<file path="config.mk">
export PLATFORM = ihp-sg13g2
export DESIGN_NAME = alu_operand_stage
export DESIGN_NICKNAME = d
export VERILOG_FILES = /design/src/rtl/alu_operand_stage.sv
export SDC_FILE = /design/constraint.sdc
export NUM_CORES = 1
export LEC_CHECK = 0
export BUFFER_PORTS_ARGS = -buffer_cell sg13g2_buf_1
export CAP_MARGIN = 20
export CORE_MARGIN = 24
export CORE_UTILIZATION = 55
export CTS_CLUSTER_SIZE = 4
export DETAILED_ROUTE_END_ITERATION = 8
export PLACE_DENSITY_LB_ADDON = 0.05
export SLEW_MARGIN = 20
export SYNTH_ARGS = -nofsm -noshare
export SYNTH_HDL_FRONTEND = slang
export SYNTH_SLANG_ARGS = --single-unit
export TNS_END_PERCENT = 1
</file>
<file path="constraint.sdc">
create_clock -name clk -period 13.95 [get_ports clk]
set_input_delay 1.395 -clock clk [delete_from_list [all_inputs] [get_ports clk]]
set_output_delay 1.395 -clock clk [all_outputs]
set_load 0.03 [all_outputs]
</file>
<file path="src/rtl/alu_operand_stage.sv">
// Operand-fetch stage: 16x32 register file, RAW scoreboard, operand muxing and
// a registered valid/ready bundle feeding the ALU/barrel-shifter, plus NZCV flags.
module alu_operand_stage #(
    parameter int unsigned NREGS     = 16,
    parameter logic [31:0] RESET_VAL = 32'h0
) (
    input  logic        clk,
    input  logic        rst,
    input  logic        in_valid,
    output logic        in_ready,
    input  logic        rn_en,
    input  logic [3:0]  rn_addr,
    input  logic [3:0]  rm_addr,
    input  logic [3:0]  rs_addr,
    input  logic        imm_en,
    input  logic [31:0] imm32,
    input  logic        shift_reg_en,
    input  logic [4:0]  shift_imm,
    input  logic [2:0]  shift_op_in,
    input  logic [3:0]  alu_op_in,
    input  logic        s_in,
    input  logic        rd_we_in,
    input  logic [3:0]  rd_addr_in,
    output logic        out_valid,
    input  logic        out_ready,
    output logic [31:0] A,
    output logic [31:0] Shift_Data,
    output logic [7:0]  Shift_Num,
    output logic [2:0]  SHIFT_OP,
    output logic [3:0]  ALU_OP,
    output logic        S,
    output logic        rd_we_out,
    output logic [3:0]  rd_addr_out,
    input  logic        wb_en,
    input  logic [3:0]  wb_addr,
    input  logic [31:0] wb_data,
    input  logic        flags_we,
    input  logic [3:0]  nzcv_in,
    output logic [3:0]  nzcv,
    output logic        carry_flag
);

    localparam int unsigned DW = 32;
    localparam int unsigned SW = 8;

    logic [DW-1:0]    regs [NREGS];
    logic [NREGS-1:0] pending;
    logic [NREGS-1:0] pending_next;
    logic [NREGS-1:0] pending_eff;
    logic [NREGS-1:0] wb_onehot;
    logic [DW-1:0]    rn_val;
    logic [DW-1:0]    rm_val;
    logic [SW-1:0]    rs_lo;
    logic             haz;
    logic             fire;

    // Register reads with same-cycle writeback forwarding; hazards ignore bits
    // that the current writeback is about to clear.
    always_comb begin
        wb_onehot = '0;
        if (wb_en) begin
            wb_onehot[wb_addr] = 1'b1;
        end
        pending_eff = pending & ~wb_onehot;

        rn_val = (wb_en && (wb_addr == rn_addr)) ? wb_data : regs[rn_addr];
        rm_val = (wb_en && (wb_addr == rm_addr)) ? wb_data : regs[rm_addr];
        rs_lo  = (wb_en && (wb_addr == rs_addr)) ? wb_data[SW-1:0] : regs[rs_addr][SW-1:0];

        haz = (rn_en & pending_eff[rn_addr])
            | (!imm_en & pending_eff[rm_addr])
            | (shift_reg_en & pending_eff[rs_addr]);

        in_ready = !haz && (!out_valid || out_ready);
        fire     = in_valid && in_ready;

        // Clear first so a same-index set from a newer writer wins.
        pending_next = pending & ~wb_onehot;
        if (fire && rd_we_in) begin
            pending_next[rd_addr_in] = 1'b1;
        end
    end

    always_ff @(posedge clk or posedge rst) begin
        if (rst) begin
            for (int i = 0; i < int'(NREGS); i++) begin
                regs[i] <= RESET_VAL;
            end
        end else if (wb_en) begin
            regs[wb_addr] <= wb_data;
        end
    end

    always_ff @(posedge clk or posedge rst) begin
        if (rst) begin
            pending <= '0;
        end else begin
            pending <= pending_next;
        end
    end

    // Output bundle: loads on accept, holds under back-pressure.
    always_ff @(posedge clk or posedge rst) begin
        if (rst) begin
            out_valid   <= 1'b0;
            A           <= '0;
            Shift_Data  <= '0;
            Shift_Num   <= '0;
            SHIFT_OP    <= '0;
            ALU_OP      <= '0;
            S           <= 1'b0;
            rd_we_out   <= 1'b0;
            rd_addr_out <= '0;
        end else if (fire) begin
            out_valid   <= 1'b1;
            A           <= rn_en ? rn_val : '0;
            Shift_Data  <= imm_en ? imm32 : rm_val;
            Shift_Num   <= shift_reg_en ? rs_lo : SW'({3'b000, shift_imm});
            SHIFT_OP    <= shift_op_in;
            ALU_OP      <= alu_op_in;
            S           <= s_in;
            rd_we_out   <= rd_we_in;
            rd_addr_out <= rd_addr_in;
        end else if (out_ready) begin
            out_valid   <= 1'b0;
        end
    end

    always_ff @(posedge clk or posedge rst) begin
        if (rst) begin
            nzcv <= '0;
        end else if (flags_we) begin
            nzcv <= nzcv_in;
        end
    end

    assign carry_flag = nzcv[1];

endmodule

</file>
==> impl_metrics.tcl <==
set metrics [dict create \
    min_path_type "reg -> reg" \
    whs_ns 0.311 \
    p_leak_nw 3120 \
    final_util 0.656 \
    drt-initial-drc-count 1143 \
    yosysUniqueCellTypes 30 \
    drc 0 \
    worstPathArrival_ns 3.29 \
    placedCellCount 2532 \
    final.setup.worst_slack_ns 9.26 \
    p_switching_mw 1.39 \
    pre_cts_ws_ns 9.30 \
    synth_fp_nets 2320 \
    clock_tree.buffer_depth 4 \
    core_region_area_um2 112000 \
    pin_count 203 \
    root_buffer "buf_16" \
    holdPathStages 1 \
    drive_above_1_share 0.0770 \
    clock_latency_ns 0.40 \
    tightest_slew_ns 0.995 \
    synth_area_um2 61900 \
    slew_headroom 0.603 \
    final_common_cell "mux2_1" \
    final_cells 2742 \
    antenna_cells 0 \
    grt_pass1_vias 23400 \
    drt_wl_total_mm 136 \
    hold_end "Shift_Data[8]" \
    layout_common_cells "mux2_1, dfrbpq_1, buf_1, mux4_1, buf_16" \
    r2r_end "A[12]" \
    min-delay-start "Shift_Data[8]" \
    antenna_left 0 \
    pwr-share-clk 0.415 \
    die_h_um 384 \
    postCtsHoldBufs 0 \
    wire_per_inst_um 49.7 \
    drv_cap 0 \
    grt_pass1_wl_mm 200 \
    clock-sinks 618 \
    grt_overflow 0 \
    cp_max_fo 8 \
    setup_viol 0 \
    timing.fmax_mhz 213 \
    htree_levels 5 \
    grt_max_degree 17 \
    cts_tree "built" \
    routed-wl-metal3_mm 61.1 \
    status "finished, violations left" \
    crit_required_ns 12.56 \
    hold_violations 0 \
    violations "max-fanout violations" \
    antenna_found_initial 0 \
    yosysSeqAreaShare 0.489 \
    start_util 0.555 \
    die_x_um 384 \
    vias_per_cell 7.85 \
    internal-power_mw 5.71 \
    cts_buffers 204 \
    yosys_most_used_dff "dfrbpq_1" \
    reg2reg_slack_ns 11.49 \
    rows 88 \
    area_growth_pct 18.2 \
    syn-instance-count 2209 \
    wl_metal2_mm 72.2 \
    grtUsageTotal 0.119 \
    drv_slew 0 \
    rsz0062_at_grt "no" \
    powerDensity_nw_per_um2 96.9 \
    vias 21500 \
    cts-resized-gates 0 \
    worstSetupStartpointType "primary input" \
    critPathCaptureType "output port" \
    port_buffers 202 \
    gp_congestion 0.542 \
    r2r_start "pending[15]" \
    r2r_cells 12 \
    post-cts-setup-buffer-count 0 \
    ys_ff_latch 618 \
    clk_pin_slew_ns 0.02 \
    fin_crit_sh 0.336 \
    fin_setup_tns_ns 0 \
    metal4_length_mm 2.98 \
    pwr-share-seq 0.450 \
    n_tap_cell 0 \
    fin_skew_ns 0.00873 \
    combPwrFrac 0.135 \
    die_area_um2 147000 \
    first_pass_iters 5 \
    hpwl_mm 100 \
    drv_fanout 1 \
    switching_share 0.195 \
    path_class "in -> out" \
    fin_nets 2849 \
    syn_area_per_cell_um2 28.0 \
    ir_worst_vdd_uv 1430 \
    ys_warn_count 1 \
    period_minus_slack_ns 4.69 \
]
-- cell families after synthesis --
family	count (synthesis)	synth area share
mux	1076	0.432
simple gates	167	0.0249
xor+xnor	12	0.00281
buf+inv	287	0.0423
flops	618	0.489
compound gates	49	0.00929
-- per-layer routing --
layer,share of wire,vias up,GRT usage
Metal1,-,10400,-
Metal2,0.53,10700,0.291
Metal3,0.45,409,0.191
Metal4,0.022,2,0.00222
Metal5,0.00011,-,0
-- registers in the layout, summed over array words and instances, names as in the netlist --
register and cells:
regs 512, A 32, Shift_Data 32, pending 16, Shift_Num 8, ALU_OP 4, nzcv 4, rd_addr_out 4
SHIFT_OP 3, S 1, out_valid 1, rd_we_out 1
-- worst max path at each step --
stage	from	endpoint	slack [ns]	depth (start not counted)
6_report	wb_addr[1]	in_ready	9.26	10
5_1_grt	wb_addr[1]	in_ready	9.10	10
4_1_cts	wb_addr[1]	in_ready	9.27	10
3_5_place_dp	wb_addr[1]	in_ready	9.30	10
3_3_place_gp	wb_addr[1]	in_ready	9.38	10
2_1_floorplan	rst	ALU_OP[0]	1.98	1
-- synth_stat cells, drive strengths merged, types with 7 or more instances --
cell type	n	area, µm²
mux4	361	13800
mux2	715	13000
nor3	13	125
a221oi	10	145
nand2b	8	72.6
inv	14	76.2
nand3	11	99.8
xor2	9	131
nor2	20	145
nor2b	22	200
o21ai	10	90.7
and2	63	572
and3	7	88.9
a21o	18	229
dfrbpq	618	30300
buf	273	2540
-- final cells by class --
| cell class | instances | area, µm² |
|---|---|---|
| fillers | 4570 | 38400 |
| flip-flops and latches | 618 | 30300 |
| multi-input cells | 1304 | 29000 |
| clock buffers | 209 | 9480 |
| repair buffers | 596 | 4330 |
| inverters | 14 | 76.2 |
| clock inverters | 1 | 7.26 |
-- power groups by stage --
stage / combinational, mW / clock, mW / sequential (mW)
6_report: 0.959 / 2.94 / 3.19
3_5_place_dp: 0.957 / 0 / 3.20
4_1_cts: 0.964 / 2.94 / 3.19
5_1_grt: 1.03 / 3.03 / 3.23
2_1_floorplan: 0.682 / 0 / 3.31
3_3_place_gp: 0.946 / 0 / 3.19
-- stage by stage --
| stage | power, mW | cell area, µm² |
|---|---|---|
| global route | 7.29 | 73200 |
| CTS | 7.10 | 73200 |
| finish | 7.09 | 73200 |
| floorplan | 4.00 | 61900 |
| detailed placement | 4.16 | 63700 |
| global placement | 4.13 | 63700 |
-- critical path: stages --
cell and delay (ns):
buf_1 0.15, nand3b_1 0.21, nor2_1 0.42, buf_1 0.31, nand3b_1 0.13, a221oi_1 0.10, a221oi_1 0.16, nand3_1 0.17
nor2_1 0.08, buf_1 0.17
Note: power is estimated with default switching activity, not from simulation.
